File: src/rtl/lfsr_arbiter.sv
// lfsr_arbiter: one 5-bit Fibonacci LFSR shared by two requesters via round-robin req/ack,
// with a programmable free-run tick and zero-safe seed loading.
module lfsr_arbiter #(
    parameter int TICK_DIV = 4
) (
    input  logic       clk,
    input  logic       reset,
    input  logic [1:0] req,
    input  logic       seed_load,
    input  logic [4:0] seed_in,
    output logic [1:0] ack,
    output logic [4:0] rand_out,
    output logic [4:0] lfsr_q
);
    localparam int CW = TICK_DIV > 1 ? $clog2(TICK_DIV) : 1;
    localparam logic [CW-1:0] TOP = CW'(TICK_DIV > 0 ? TICK_DIV - 1 : 0);

    logic [4:0]    state_q, state_d, step, rand_q, rand_d;
    logic [1:0]    ack_q, ack_d, elig;
    logic          last_q, last_d, gnt, g, wrap;
    logic [CW-1:0] cnt_q, cnt_d;

    assign step = {state_q[0] ^ state_q[2], state_q[4:1]};
    // a requester just acked is not eligible, so a held req is never served back-to-back
    assign elig = req & ~ack_q;
    assign gnt  = |elig;
    assign g    = &elig ? ~last_q : elig[1];
    assign wrap = (TICK_DIV > 0) && (cnt_q == TOP);

    always_comb begin
        cnt_d   = (seed_load || wrap || TICK_DIV == 0) ? '0 : cnt_q + 1'b1;
        state_d = seed_load ? (seed_in == '0 ? 5'd1 : seed_in) : (gnt || wrap) ? step : state_q;
        ack_d   = (seed_load || !gnt) ? 2'b00 : (g ? 2'b10 : 2'b01);
        rand_d  = (!seed_load && gnt) ? state_q : rand_q;
        last_d  = (!seed_load && gnt) ? g : last_q;
    end

    always_ff @(posedge clk) begin
        if (reset) begin
            state_q <= 5'd1;
            ack_q   <= 2'b00;
            rand_q  <= 5'd0;
            last_q  <= 1'b1;
            cnt_q   <= '0;
        end else begin
            state_q <= state_d;
            ack_q   <= ack_d;
            rand_q  <= rand_d;
            last_q  <= last_d;
            cnt_q   <= cnt_d;
        end
    end

    assign ack      = ack_q;
    assign rand_out = rand_q;
    assign lfsr_q   = state_q;
endmodule

File: config.mk
export PLATFORM = asap7
export DESIGN_NAME = lfsr_arbiter
export DESIGN_NICKNAME = d
export VERILOG_FILES = /design/src/rtl/lfsr_arbiter.sv
export SDC_FILE = /design/constraint.sdc
export NUM_CORES = 1
export LEC_CHECK = 0
export ABC_AREA = 0
export BUFFER_PORTS_ARGS = -buffer_cell BUFx3_ASAP7_75t_R
export CAP_MARGIN = 20
export CORE_MARGIN = 1
export CORE_UTILIZATION = 54
export CORNER = BC
export CTS_BUF_LIST = BUFx8_ASAP7_75t_R
export DETAILED_ROUTE_END_ITERATION = 10
export PLACE_DENSITY = 0.82
export SLEW_MARGIN = 20
export SYNTH_ARGS = -nofsm -noshare
export SYNTH_HDL_FRONTEND = slang
export SYNTH_SLANG_ARGS = --single-unit
File: constraint.sdc
# times in ps, capacitances in fF
create_clock -name clk -period 160 [get_ports clk]
set_input_delay 8 -clock clk [delete_from_list [all_inputs] [get_ports clk]]
set_output_delay 8 -clock clk [all_outputs]
set_load 10 [all_outputs]
==> results of run 1 <==
-- logic make-up (layout without fill, tap and decap cells) --
kind of cell              after synthesis  after routing
and+or+nand+nor                        21             21
buffers and inverters                  18             44
AOI/OAI and AO/OA                      25             25
DFF                                    15             15
xor gates and xnor gates                2              2
-- where the power goes --
part	internal, W	total, W	switching (W)
Combinational	0.0000461	0.000109	0.0000628
Clock	0.0000863	0.000135	0.0000491
Sequential	0.000155	0.000163	0.00000819
Total	0.000288	0.000408	0.000120
-- placed cells by master (no fill, tap or decap) --
cell type,synthesis,final
AO22x2_ASAP7_75t_R,1,1
OR4x1_ASAP7_75t_R,1,1
OA21x2_ASAP7_75t_R,1,1
BUFx8_ASAP7_75t_R,0,3
AOI21x1_ASAP7_75t_R,1,1
NAND2x1_ASAP7_75t_R,6,6
DFFHQNx1_ASAP7_75t_R,15,15
OR3x1_ASAP7_75t_R,4,4
INVx2_ASAP7_75t_R,1,1
AOI211x1_ASAP7_75t_R,3,3
OA211x2_ASAP7_75t_R,11,11
OAI21x1_ASAP7_75t_R,1,1
BUFx3_ASAP7_75t_R,0,22
XNOR2x2_ASAP7_75t_R,1,1
BUFx2_ASAP7_75t_R,1,2
AND3x1_ASAP7_75t_R,2,2
INVx1_ASAP7_75t_R,15,16
AND2x2_ASAP7_75t_R,5,5
AO21x1_ASAP7_75t_R,6,6
AOI22x1_ASAP7_75t_R,1,1
NOR2x1_ASAP7_75t_R,2,2
XOR2x2_ASAP7_75t_R,1,1
OR3x2_ASAP7_75t_R,1,1
-- worst max-delay path: cells and delay by family, from the launching register on --
family           cells  cell delay (ps)
flip-flops           1               46
AND/OR/NAND/NOR      1               28
AO/OA/AOI/OAI        3               65
-- metrics by stage --
stage	power [W]	area [um^2]	util (%)
after floorplan	0.000248	10.5	-
after global placement	0.000274	13.0	74.5
after detailed placement	0.000275	13.0	74.5
after CTS	0.000409	13.7	78.6
after global routing	0.000417	13.7	78.6
final	0.000408	13.7	78.6
-- final timing paths --
kind / slack, ps / to
max: 10 / lfsr_q[1]$_SDFFE_PP0P_
min: 3 / last_q$_SDFFE_PP1P_
max reg2reg: 10 / lfsr_q[1]$_SDFFE_PP0P_
min reg2reg: 44 / lfsr_q[3]$_SDFFE_PP0P_
-- repair_timing --
action	CTS	global route
setup buffers	0	0
hold buffers	2	0
endpoints found under the hold margin	4	0
-- sequential cells by signal, indices dropped and copies added, names as in the netlist --
signal and cells:
rand_out 5, ack 2, lfsr_q 5, last_q 1, cnt_q 2
-- layout make-up --
cell class | count | area (um^2)
fill | 93 | 3.75
inverter | 16 | 0.714
clock buffer | 3 | 0.525
clock inverter | 1 | 0.0437
sequential | 15 | 4.37
tap | 30 | 0.875
timing repair buffer | 24 | 2.07
multi-input combinational | 48 | 5.15
-- metal layers --
metal	track usage [%]	wire [um]	vias to the layer above
M1	-	-	326
M2	13.9	80	432
M3	10.8	83	54
M4	2.86	21	10
M5	3.34	7	0
M6	0	0	0
M7	0	0	-
==> metrics.log, run 1 <==
INFO  metric crit_path_max_fanout = 5
INFO  metric insertion_delay = 33 ps
INFO  metric place_worst_setup_slack = roughly 11 ps
INFO  metric dominantRegCellSynth = DFFHQNx1_ASAP7_75t_R
INFO  metric async_flop_share = 0%
INFO  metric synth_area_leaders = DFFHQNx1_ASAP7_75t_R, OA211x2_ASAP7_75t_R, INVx1_ASAP7_75t_R
INFO  metric synthesis.yosys.warnings = 1
INFO  metric critical_path.reg2reg.startpoint = ack[0]$_SDFF_PP0_
INFO  metric cts_root_buffer = BUFx8_ASAP7_75t_R
INFO  metric synth_fp_nets = between 90 and 100
INFO  metric max_slew.worst_pin.slew = between 30 and 40 ps
INFO  metric die_y = 6.40 um
INFO  metric crit_path_start = ack[0]$_SDFF_PP0_
INFO  metric gp_congestion = slightly below 0.5
INFO  metric area_growth_syn_to_layout = 31.5%
INFO  metric antenna_cells = 0
INFO  metric worst_ir_drop_on_vdd = between 0.008 and 0.009 V
INFO  metric dieArea = ~40 um^2
INFO  metric critPathSlowestCell = DFFHQNx1_ASAP7_75t_R
INFO  metric slew-limit-headroom = 89.8%
INFO  metric post-route-drc-count = 0
INFO  metric skew = approximately 0.84 ps
INFO  metric synth_top_area_cell = DFFHQNx1_ASAP7_75t_R
INFO  metric grt_pass1_vias = 740
INFO  metric die_width = 6.40 um
INFO  metric hold_path.class = input port to flop
INFO  metric yosys.area_share.adder = 0%
INFO  metric clock.fmax = 6670 MHz
INFO  metric yosysSeqAreaShare = between 40% and 50%
INFO  metric hold_start = reset
INFO  metric detail_route.first_pass.iterations = 2
INFO  metric io_buffer_count = 21
INFO  metric design.portCount = 22
INFO  metric path_clk_slew = approximately 9.8 ps
INFO  metric core = about 17 um^2
INFO  metric routed_wire_length_per_instance = 1.41 um
INFO  metric final-instance-count-excl-fill = about 140
INFO  metric htreeDepth = 1
INFO  metric synth.distinct_cells = 22
INFO  metric setup_slack = roughly 10 ps
INFO  metric fin_crit = ~150 ps
INFO  metric final.period_utilization = between 90 and 100%
INFO  metric vias = roughly 800
INFO  metric synth_comb_area_leader = compound AO/OA/AOI/OAI gates
INFO  metric number_of_standard_cell_rows_in_the_floorplan = 15
INFO  metric grt_util_all_layers = roughly 6.2%
INFO  metric cts.repair.resized = 0
INFO  metric arrival = about 170 ps
INFO  metric compound_cell_area_share_of_the_yosys_netlist = roughly 28%
INFO  metric mean_instance_size_in_the_synthesized_netlist = roughly 0.13 um^2
INFO  metric numPlacedInstances = 131
INFO  metric power-per-cell-area = 29700 nW/um^2
INFO  metric synth_top_cell_area_share = a little over two fifths
INFO  metric max_cap_violations = 0
INFO  metric slew_viol_final = 0
INFO  metric cts_tree = built
INFO  metric grt_pass1_wl = approximately 320 um
INFO  metric holdPathStages = 3
INFO  metric grt_setup_unrepaired = false
INFO  metric synth.cell_area = about 10 um^2
INFO  metric routed_wl = 193 um
INFO  metric synthesis.instances = 81
INFO  metric clock_path_buffers = 2
INFO  metric worstSetupStartpointType = flop
INFO  metric critPathRequiredTime = ~180 ps
INFO  metric worst_path_largest_cell_delay = between 40 and 50 ps
INFO  metric tritoncts_num_sinks = 15
INFO  metric cp-end-kind = flop
INFO  metric grt_start_max_net_pins = 15
INFO  metric drive_above_1_share = about 46%
INFO  metric crit_path_cells = AO22x2 > OR3x2 > OA211x2 > AOI211x1
INFO  metric timing.final.setup_violations = 0
INFO  metric result_of_the_run = finished clean
INFO  metric flip_flop_and_latch_count_after_synthesis = 15
INFO  metric r2r_cells = 4
INFO  metric reported_leakage_power = 8.18 nW
INFO  metric hpwl = 149 um
INFO  metric initial_core_util = 59.8%
INFO  metric drtIter0Drc = 8
INFO  metric yosys.area_share.simple = about 18%
INFO  metric nets = 118
INFO  metric synth_common_cells = DFFHQNx1_ASAP7_75t_R, INVx1_ASAP7_75t_R, OA211x2_ASAP7_75t_R
INFO  metric finalSetupTns = 0 ps
INFO  metric drtAntennaViolNets = 0
INFO  metric hold_violations = 0
INFO  metric cts_buffers = 3
INFO  metric setup.worst_path.class = flop to flop
INFO  metric synth_xor_area_share = a little over 3%
INFO  metric gr-total-overflow = 0
INFO  metric post_route_hold_slack = around 2.9 ps
INFO  metric post_drt_via_cell_ratio = about 6
(Power assumes the default switching activity.)
==> inputs of run 2 (changes only) <==
--- a/config.mk
+++ b/config.mk
@@ -6,7 +6,7 @@
 export NUM_CORES = 1
 export LEC_CHECK = 0
 export ABC_AREA = 0
-export BUFFER_PORTS_ARGS = -buffer_cell BUFx3_ASAP7_75t_R
+export BUFFER_PORTS_ARGS = -buffer_cell BUFx4_ASAP7_75t_R
 export CAP_MARGIN = 20
 export CORE_MARGIN = 1
 export CORE_UTILIZATION = 54
==> run 2 against run 1 <==
- global-route usage shrank 0.39 points
- clock skew grew 0.40 ps
- hold slack lost 1.4 ps
- first-iteration DRC count grew to 3.5 times the previous value
- maximum frequency grew 1.1%
- largest cell class unchanged
- largest power group unchanged
==> metrics.log, run 2 (same netlist as run 1, synthesis figures left out) <==
INFO  metric core = 17.5 um^2 (unchanged)
INFO  metric max_cap_violations = 0 (unchanged)
INFO  metric detail_route.wirelength.m2 = 80 um (unchanged)
INFO  metric critPathTopFamily = compound AO/OA/AOI/OAI gates (unchanged)
INFO  metric placement.cell_area = 13.3 um^2 (was 13.0 um^2)
INFO  metric vias = 782 (was 822)
INFO  metric tritoncts_num_sinks = 15 (unchanged)
INFO  metric place_worst_setup_slack = 11.4 ps (was 10.6 ps)
INFO  metric design_area = 14.0 um^2 (was 13.7 um^2)
INFO  metric grt_pass1_vias = 762 (was 740)
INFO  metric htreeDepth = 1 (unchanged)
INFO  metric slew-limit-headroom = 89.8% (about the same)
INFO  metric grt_pass1_wl = 314 um (was 321 um)
INFO  metric post_drt_via_cell_ratio = 5.75 (was 6.00)
INFO  metric die_y = 6.40 um (unchanged)
INFO  metric clock.fmax = 6750 MHz (was 6670 MHz)
INFO  metric finalPower = 0.000407 W (was 0.000408 W)
INFO  metric io_buffer_count = 21 (unchanged)
INFO  metric detail_route.first_pass.iterations = 2 (unchanged)
INFO  metric area_growth_syn_to_layout = 33.7% (was 31.5%)
INFO  metric routed_wl = 186 um (was 193 um)
INFO  metric critPathRequiredTime = 183 ps (about the same)
INFO  metric crit_path_cells = AO22x2 > OR3x2 > OA211x2 > AOI211x1 (unchanged)
INFO  metric skew = 1.24 ps (was 0.838 ps)
INFO  metric clock_path_buffers = 2 (unchanged)
INFO  metric path_clk_slew = 10 ps (about the same)
INFO  metric number_of_standard_cell_rows_in_the_floorplan = 15 (unchanged)
INFO  metric worst_hold_path_endpoint = lfsr_q[2]$_SDFFE_PP0P_ (was last_q$_SDFFE_PP1P_)
INFO  metric timing.final.setup_violations = 0 (unchanged)
INFO  metric design.portCount = 22 (unchanged)
INFO  metric multi_input_logic_area = 5.15 um^2 (unchanged)
INFO  metric hold_path.class = input port to flop (unchanged)
INFO  metric initial_core_util = 59.8% (unchanged)
INFO  metric m3_length = 81 um (was 83 um)
INFO  metric cp-end-kind = flop (unchanged)
INFO  metric antenna_cells = 0 (unchanged)
INFO  metric holdPathStages = 3 (unchanged)
INFO  metric grt_util_all_layers = 5.84% (was 6.23%)
INFO  metric drtAntennaViolNets = 0 (unchanged)
INFO  metric hold_violations = 0 (unchanged)
INFO  metric dieArea = 40.9 um^2 (unchanged)
INFO  metric routed-wl-m4 = 21 um (unchanged)
INFO  metric sequential_cell_area = 4.37 um^2 (unchanged)
INFO  metric hold_start = reset (unchanged)
INFO  metric insertion_delay = 33 ps (about the same)
INFO  metric routed_wire_length_per_instance = 1.37 um (was 1.41 um)
INFO  metric arrival = 171 ps (was 172 ps)
INFO  metric post-route-drc-count = 0 (unchanged)
INFO  metric worst_reg2reg_path_endpoint = lfsr_q[1]$_SDFFE_PP0P_ (unchanged)
INFO  metric reported_leakage_power = 8.31 nW (was 8.18 nW)
INFO  metric grt_setup_unrepaired = false (unchanged)
INFO  metric setup.worst_path.class = flop to flop (unchanged)
INFO  metric cts_buffers = 3 (unchanged)
INFO  metric max_slew.worst_pin.slew = 32.7 ps (was 32.5 ps)
INFO  metric critical_path.n_buffers_inverters = 0 (unchanged)
INFO  metric critPathSlowestCell = DFFHQNx1_ASAP7_75t_R (unchanged)
INFO  metric hpwl = 150 um (was 149 um)
INFO  metric die_width = 6.40 um (unchanged)
INFO  metric worstSetupStartpointType = flop (unchanged)
INFO  metric finalSetupTns = 0 ps (unchanged)
INFO  metric final.period_utilization = 92.6% (was 93.7%)
INFO  metric post-cts-setup-buffers = 0 (unchanged)
INFO  metric worst_path_largest_cell_delay = 46 ps (about the same)
INFO  metric cts_root_buffer = BUFx8_ASAP7_75t_R (unchanged)
INFO  metric drtIter0Drc = 28 (was 8)
INFO  metric power-per-cell-area = 29100 nW/um^2 (was 29700 nW/um^2)
INFO  metric r2r_cells = 4 (unchanged)
INFO  metric most-common-layout-cells = BUFx4_ASAP7_75t_R, INVx1_ASAP7_75t_R, DFFHQNx1_ASAP7_75t_R (was BUFx3_ASAP7_75t_R, INVx1_ASAP7_75t_R, DFFHQNx1_ASAP7_75t_R)
INFO  metric gr-total-overflow = 0 (unchanged)
INFO  metric nets = 117 (was 118)
INFO  metric nFillCells = 100 (was 93)
INFO  metric slew_viol_final = 0 (unchanged)
INFO  metric fin_crit = 148 ps (was 150 ps)
INFO  metric crit_path_start = ack[0]$_SDFF_PP0_ (unchanged)
INFO  metric cts_tree = built (unchanged)
INFO  metric grt_start_max_net_pins = 15 (unchanged)
INFO  metric worst_ir_drop_on_vdd = 0.0130 V (was 0.00838 V)
INFO  metric setup_slack = 11.8 ps (was 10.2 ps)
INFO  metric result_of_the_run = finished clean (unchanged)
INFO  metric critical_path.reg2reg.startpoint = ack[0]$_SDFF_PP0_ (unchanged)
INFO  metric fin_util = 79.9% (was 78.6%)
INFO  metric gp_congestion = 0.495 (was 0.492)
INFO  metric crit_path_max_fanout = 5 (unchanged)
INFO  metric worst_reg_to_reg_setup_slack = 12 ps (was 10 ps)
INFO  metric layout_commonest_cell = BUFx4_ASAP7_75t_R (was BUFx3_ASAP7_75t_R)
INFO  metric drive_above_1_share = 45.3% (was 45.8%)
[run 2: cell count changes in the layout (fill, tap and decap cells not counted)]
cell               previous run  this run
BUFx2_ASAP7_75t_R             2         1
BUFx3_ASAP7_75t_R            22         1
BUFx4_ASAP7_75t_R             0        21
[run 2: power by group]
group          internal (W)  switching (W)  leakage [nW]  total, W
clock             0.0000862      0.0000464         0.473  0.000133
sequential         0.000155     0.00000815          2.37  0.000163
combinational     0.0000493      0.0000621          5.46  0.000111
total              0.000291       0.000117          8.31  0.000407
[run 2: worst max path at each step]
stage                                   endpoint  slack [ps]  depth (start not counted)
final                     lfsr_q[1]$_SDFFE_PP0P_          12                          4
after detailed placement  lfsr_q[1]$_SDFFE_PP0P_          11                          4
after CTS                 lfsr_q[1]$_SDFFE_PP0P_          12                          4
after floorplan           lfsr_q[1]$_SDFFE_PP0P_          10                          4
after global placement    lfsr_q[1]$_SDFFE_PP0P_          12                          4
after global routing      lfsr_q[1]$_SDFFE_PP0P_           7                          4
[run 2: cell type report]
class	instances	area share [%]
multi-input combinational	48	36.8
sequential	15	31.3
timing repair buffer	23	16.5
tap	30	6.26
inverter	16	5.11
clock buffer	3	3.75
clock inverter	1	0.313
[run 2: worst min-delay path: cells and delay by family]
| family | cells | cell delay, ps |
|---|---|---|
| buffers and inverters | 2 | 29 |
| AOI/OAI and AO/OA | 1 | 7 |
[run 2: stage by stage]
| step | hold slack, ps | instances |
|---|---|---|
| after floorplan | 22.1 | 81 |
| after global placement | 25.3 | 131 |
| after detailed placement | 25.3 | 131 |
| after CTS | 1.63 | 136 |
| after global routing | 1.91 | 136 |
| final | 1.58 | 136 |
[run 2: per-layer routing]
layer  vias up  part of all wire, %  GRT usage, %
M7           -                    0             0
M1         324                    -             -
M4           6                   11          2.86
M3          46                   44          10.1
M5           0                  1.6          1.36
M2         406                   43          14.5
M6           0                    0             0
[run 2: what timing repair did]
item                      in CTS  in global routing
hold endpoints to repair       4                  0
hold buffers                   1                  0
gates resized for setup        0                  0
==> inputs of run 3 (changes only) <==
--- a/config.mk
+++ b/config.mk
@@ -6,14 +6,14 @@
 export NUM_CORES = 1
 export LEC_CHECK = 0
 export ABC_AREA = 0
-export BUFFER_PORTS_ARGS = -buffer_cell BUFx4_ASAP7_75t_R
 export CAP_MARGIN = 20
 export CORE_MARGIN = 1
-export CORE_UTILIZATION = 54
+export CORE_UTILIZATION = 55
 export CORNER = BC
 export CTS_BUF_LIST = BUFx8_ASAP7_75t_R
 export DETAILED_ROUTE_END_ITERATION = 10
-export PLACE_DENSITY = 0.82
+export DONT_BUFFER_PORTS = 1
+export PLACE_DENSITY = 0.73
 export SLEW_MARGIN = 20
 export SYNTH_ARGS = -nofsm -noshare
 export SYNTH_HDL_FRONTEND = slang
==> run 3 against run 2 <==
- die area fell by 1.2%
- register-to-register slack about the same
- via count grew 1.4%
- setup slack worse by 0.87 ps
- maximum frequency decreased by 0.59%
- sequential share of layout area up 1.1 points
- sequential cell count is the same
==> metrics.log, run 3 (same netlist as run 1, synthesis figures left out) <==
INFO  metric grt_start_max_net_pins = 12 (was 15)
INFO  metric fin_util = 77.3% (was 79.9%)
INFO  metric die_y = 6.36 um (was 6.40 um)
INFO  metric crit_path_max_fanout = 5 (unchanged)
INFO  metric worstSetupStartpointType = flop (unchanged)
INFO  metric core = 17.5 um^2 (unchanged)
INFO  metric grt_pass1_vias = 789 (was 762)
INFO  metric clock_path_buffers = 2 (unchanged)
INFO  metric routed_wl = 191 um (was 186 um)
INFO  metric hpwl = 142 um (was 150 um)
INFO  metric slew-limit-headroom = 79.2% (was 89.8%)
INFO  metric drtAntennaViolNets = 0 (unchanged)
INFO  metric skew = 0.786 ps (was 1.24 ps)
INFO  metric grt_util_all_layers = 6.54% (was 5.84%)
INFO  metric dieArea = 40.4 um^2 (was 40.9 um^2)
INFO  metric max_cap_violations = 0 (unchanged)
INFO  metric final.period_utilization = 93.2% (was 92.6%)
INFO  metric slew_viol_final = 0 (unchanged)
INFO  metric grt_setup_unrepaired = false (unchanged)
INFO  metric finalPower = 0.000402 W (was 0.000407 W)
INFO  metric crit_path_cells = AO22x2 > OR3x2 > OA211x2 > AOI211x1 (unchanged)
INFO  metric max_slew.worst_pin.slew = 66.6 ps (was 32.7 ps)
INFO  metric power-per-cell-area = 29700 nW/um^2 (was 29100 nW/um^2)
INFO  metric critPathRequiredTime = 182 ps (was 183 ps)
INFO  metric design.portCount = 22 (unchanged)
INFO  metric insertion_delay = 33 ps (about the same)
INFO  metric cts_buffers = 3 (unchanged)
INFO  metric setup_slack = 11.0 ps (was 11.8 ps)
INFO  metric numPlacedInstances = 120 (was 131)
INFO  metric most-common-layout-cells = INVx1_ASAP7_75t_R, DFFHQNx1_ASAP7_75t_R, BUFx2_ASAP7_75t_R (was BUFx4_ASAP7_75t_R, INVx1_ASAP7_75t_R, DFFHQNx1_ASAP7_75t_R)
INFO  metric layout_commonest_cell = INVx1_ASAP7_75t_R (was BUFx4_ASAP7_75t_R)
INFO  metric worst_path_largest_cell_delay = 46 ps (about the same)
INFO  metric worst_reg_to_reg_setup_slack = 11 ps (was 12 ps)
INFO  metric setup.worst_path.class = flop to flop (unchanged)
INFO  metric hold_violations = 0 (unchanged)
INFO  metric final-instance-count-excl-fill = 136 (unchanged)
INFO  metric critPathTopFamily = compound AO/OA/AOI/OAI gates (unchanged)
INFO  metric reported_leakage_power = 7.86 nW (was 8.31 nW)
INFO  metric gr-total-overflow = 0 (unchanged)
INFO  metric critPathSlowestCell = DFFHQNx1_ASAP7_75t_R (unchanged)
INFO  metric die_width = 6.36 um (was 6.40 um)
INFO  metric post_drt_via_cell_ratio = 5.83 (was 5.75)
INFO  metric io_buffer_count = 0 (was 21)
INFO  metric arrival = 172 ps (was 171 ps)
INFO  metric timing.final.setup_violations = 0 (unchanged)
INFO  metric critical_path.n_buffers_inverters = 0 (unchanged)
INFO  metric grt_pass1_wl = 337 um (was 314 um)
INFO  metric tritoncts_num_sinks = 15 (unchanged)
INFO  metric path_clk_slew = 10 ps (about the same)
INFO  metric cts_root_buffer = BUFx8_ASAP7_75t_R (unchanged)
INFO  metric gp_congestion = 0.509 (was 0.495)
INFO  metric vias = 793 (was 782)
INFO  metric area_growth_syn_to_layout = 29.3% (was 33.7%)
INFO  metric place_worst_setup_slack = 11.1 ps (was 11.4 ps)
INFO  metric fin_crit = 149 ps (was 148 ps)
INFO  metric result_of_the_run = finished clean (unchanged)
INFO  metric routed_wire_length_per_instance = 1.40 um (was 1.37 um)
INFO  metric htreeDepth = 1 (unchanged)
INFO  metric nFillCells = 99 (was 100)
INFO  metric initial_core_util = 59.8% (unchanged)
INFO  metric drive_above_1_share = 45.3% (unchanged)
INFO  metric drtIter0Drc = 10 (was 28)
INFO  metric detail_route.first_pass.iterations = 2 (unchanged)
INFO  metric clock.fmax = 6710 MHz (was 6750 MHz)
INFO  metric cp-end-kind = flop (unchanged)
INFO  metric worst_ir_drop_on_vdd = 0.0104 V (was 0.0130 V)
INFO  metric antenna_cells = 0 (unchanged)
INFO  metric cts_tree = built (unchanged)
INFO  metric number_of_standard_cell_rows_in_the_floorplan = 15 (unchanged)
INFO  metric hold_path.class = input port to flop (unchanged)
INFO  metric post-cts-setup-buffers = 0 (unchanged)
INFO  metric finalSetupTns = 0 ps (unchanged)
INFO  metric post-route-drc-count = 0 (unchanged)
INFO  metric nets = 117 (unchanged)
-- run 3: through the flow --
step	cell area (um^2)	hold WS, ps
2_1_floorplan	10.5	22.1
3_3_place_gp	12.1	3.91
3_5_place_dp	12.1	3.97
4_1_cts	13.4	0.0548
5_1_grt	13.5	1.32
6_report	13.5	0.714
-- run 3: per-layer routing --
| metal | track usage (%) | up-vias | part of all wire [%] | wire length [um] |
|---|---|---|---|---|
| M5 | 3.48 | 0 | 5.2 | 10 |
| M7 | 0 | - | 0 | 0 |
| M4 | 2.99 | 13 | 9.9 | 19 |
| M6 | 0 | 0 | 0 | 0 |
| M1 | - | 324 | - | - |
| M3 | 11.7 | 54 | 43 | 83 |
| M2 | 14.1 | 402 | 41 | 78 |
-- run 3: power breakdown --
group          internal [W]  switching, W  total (W)
Clock             0.0000863     0.0000479   0.000134
Combinational     0.0000437     0.0000607   0.000104
Sequential         0.000155    0.00000811   0.000163
Total              0.000285      0.000117   0.000402
-- run 3: final timing paths --
check,startpoint,end,depth (start not counted)
setup / recovery,ack[0]$_SDFF_PP0_,lfsr_q[2]$_SDFFE_PP0P_,4
hold / removal,reset,lfsr_q[1]$_SDFFE_PP0P_,3
setup reg to reg,ack[0]$_SDFF_PP0_,lfsr_q[2]$_SDFFE_PP0P_,4
hold reg to reg,lfsr_q[3]$_SDFFE_PP0P_,lfsr_q[3]$_SDFFE_PP0P_,1
-- run 3: repair_timing --
action	in CTS	in global routing
resized for setup	0	0
hold buffers	11	1
endpoints found under the hold margin	11	1
-- run 3: cell type report --
class,instances,area (um^2),share of cell area (%)
inverter,16,0.714,5.29
multi-input combinational,48,5.15,38.1
timing repair buffer,23,1.84,13.6
clock buffer,3,0.525,3.88
tap,30,0.875,6.47
sequential,15,4.37,32.4
clock inverter,1,0.0437,0.324
-- run 3: tightest hold or removal path, cell delays in order --
cell                  delay, ps
BUFx2_ASAP7_75t_R            10
BUFx2_ASAP7_75t_R            18
AOI211x1_ASAP7_75t_R          8
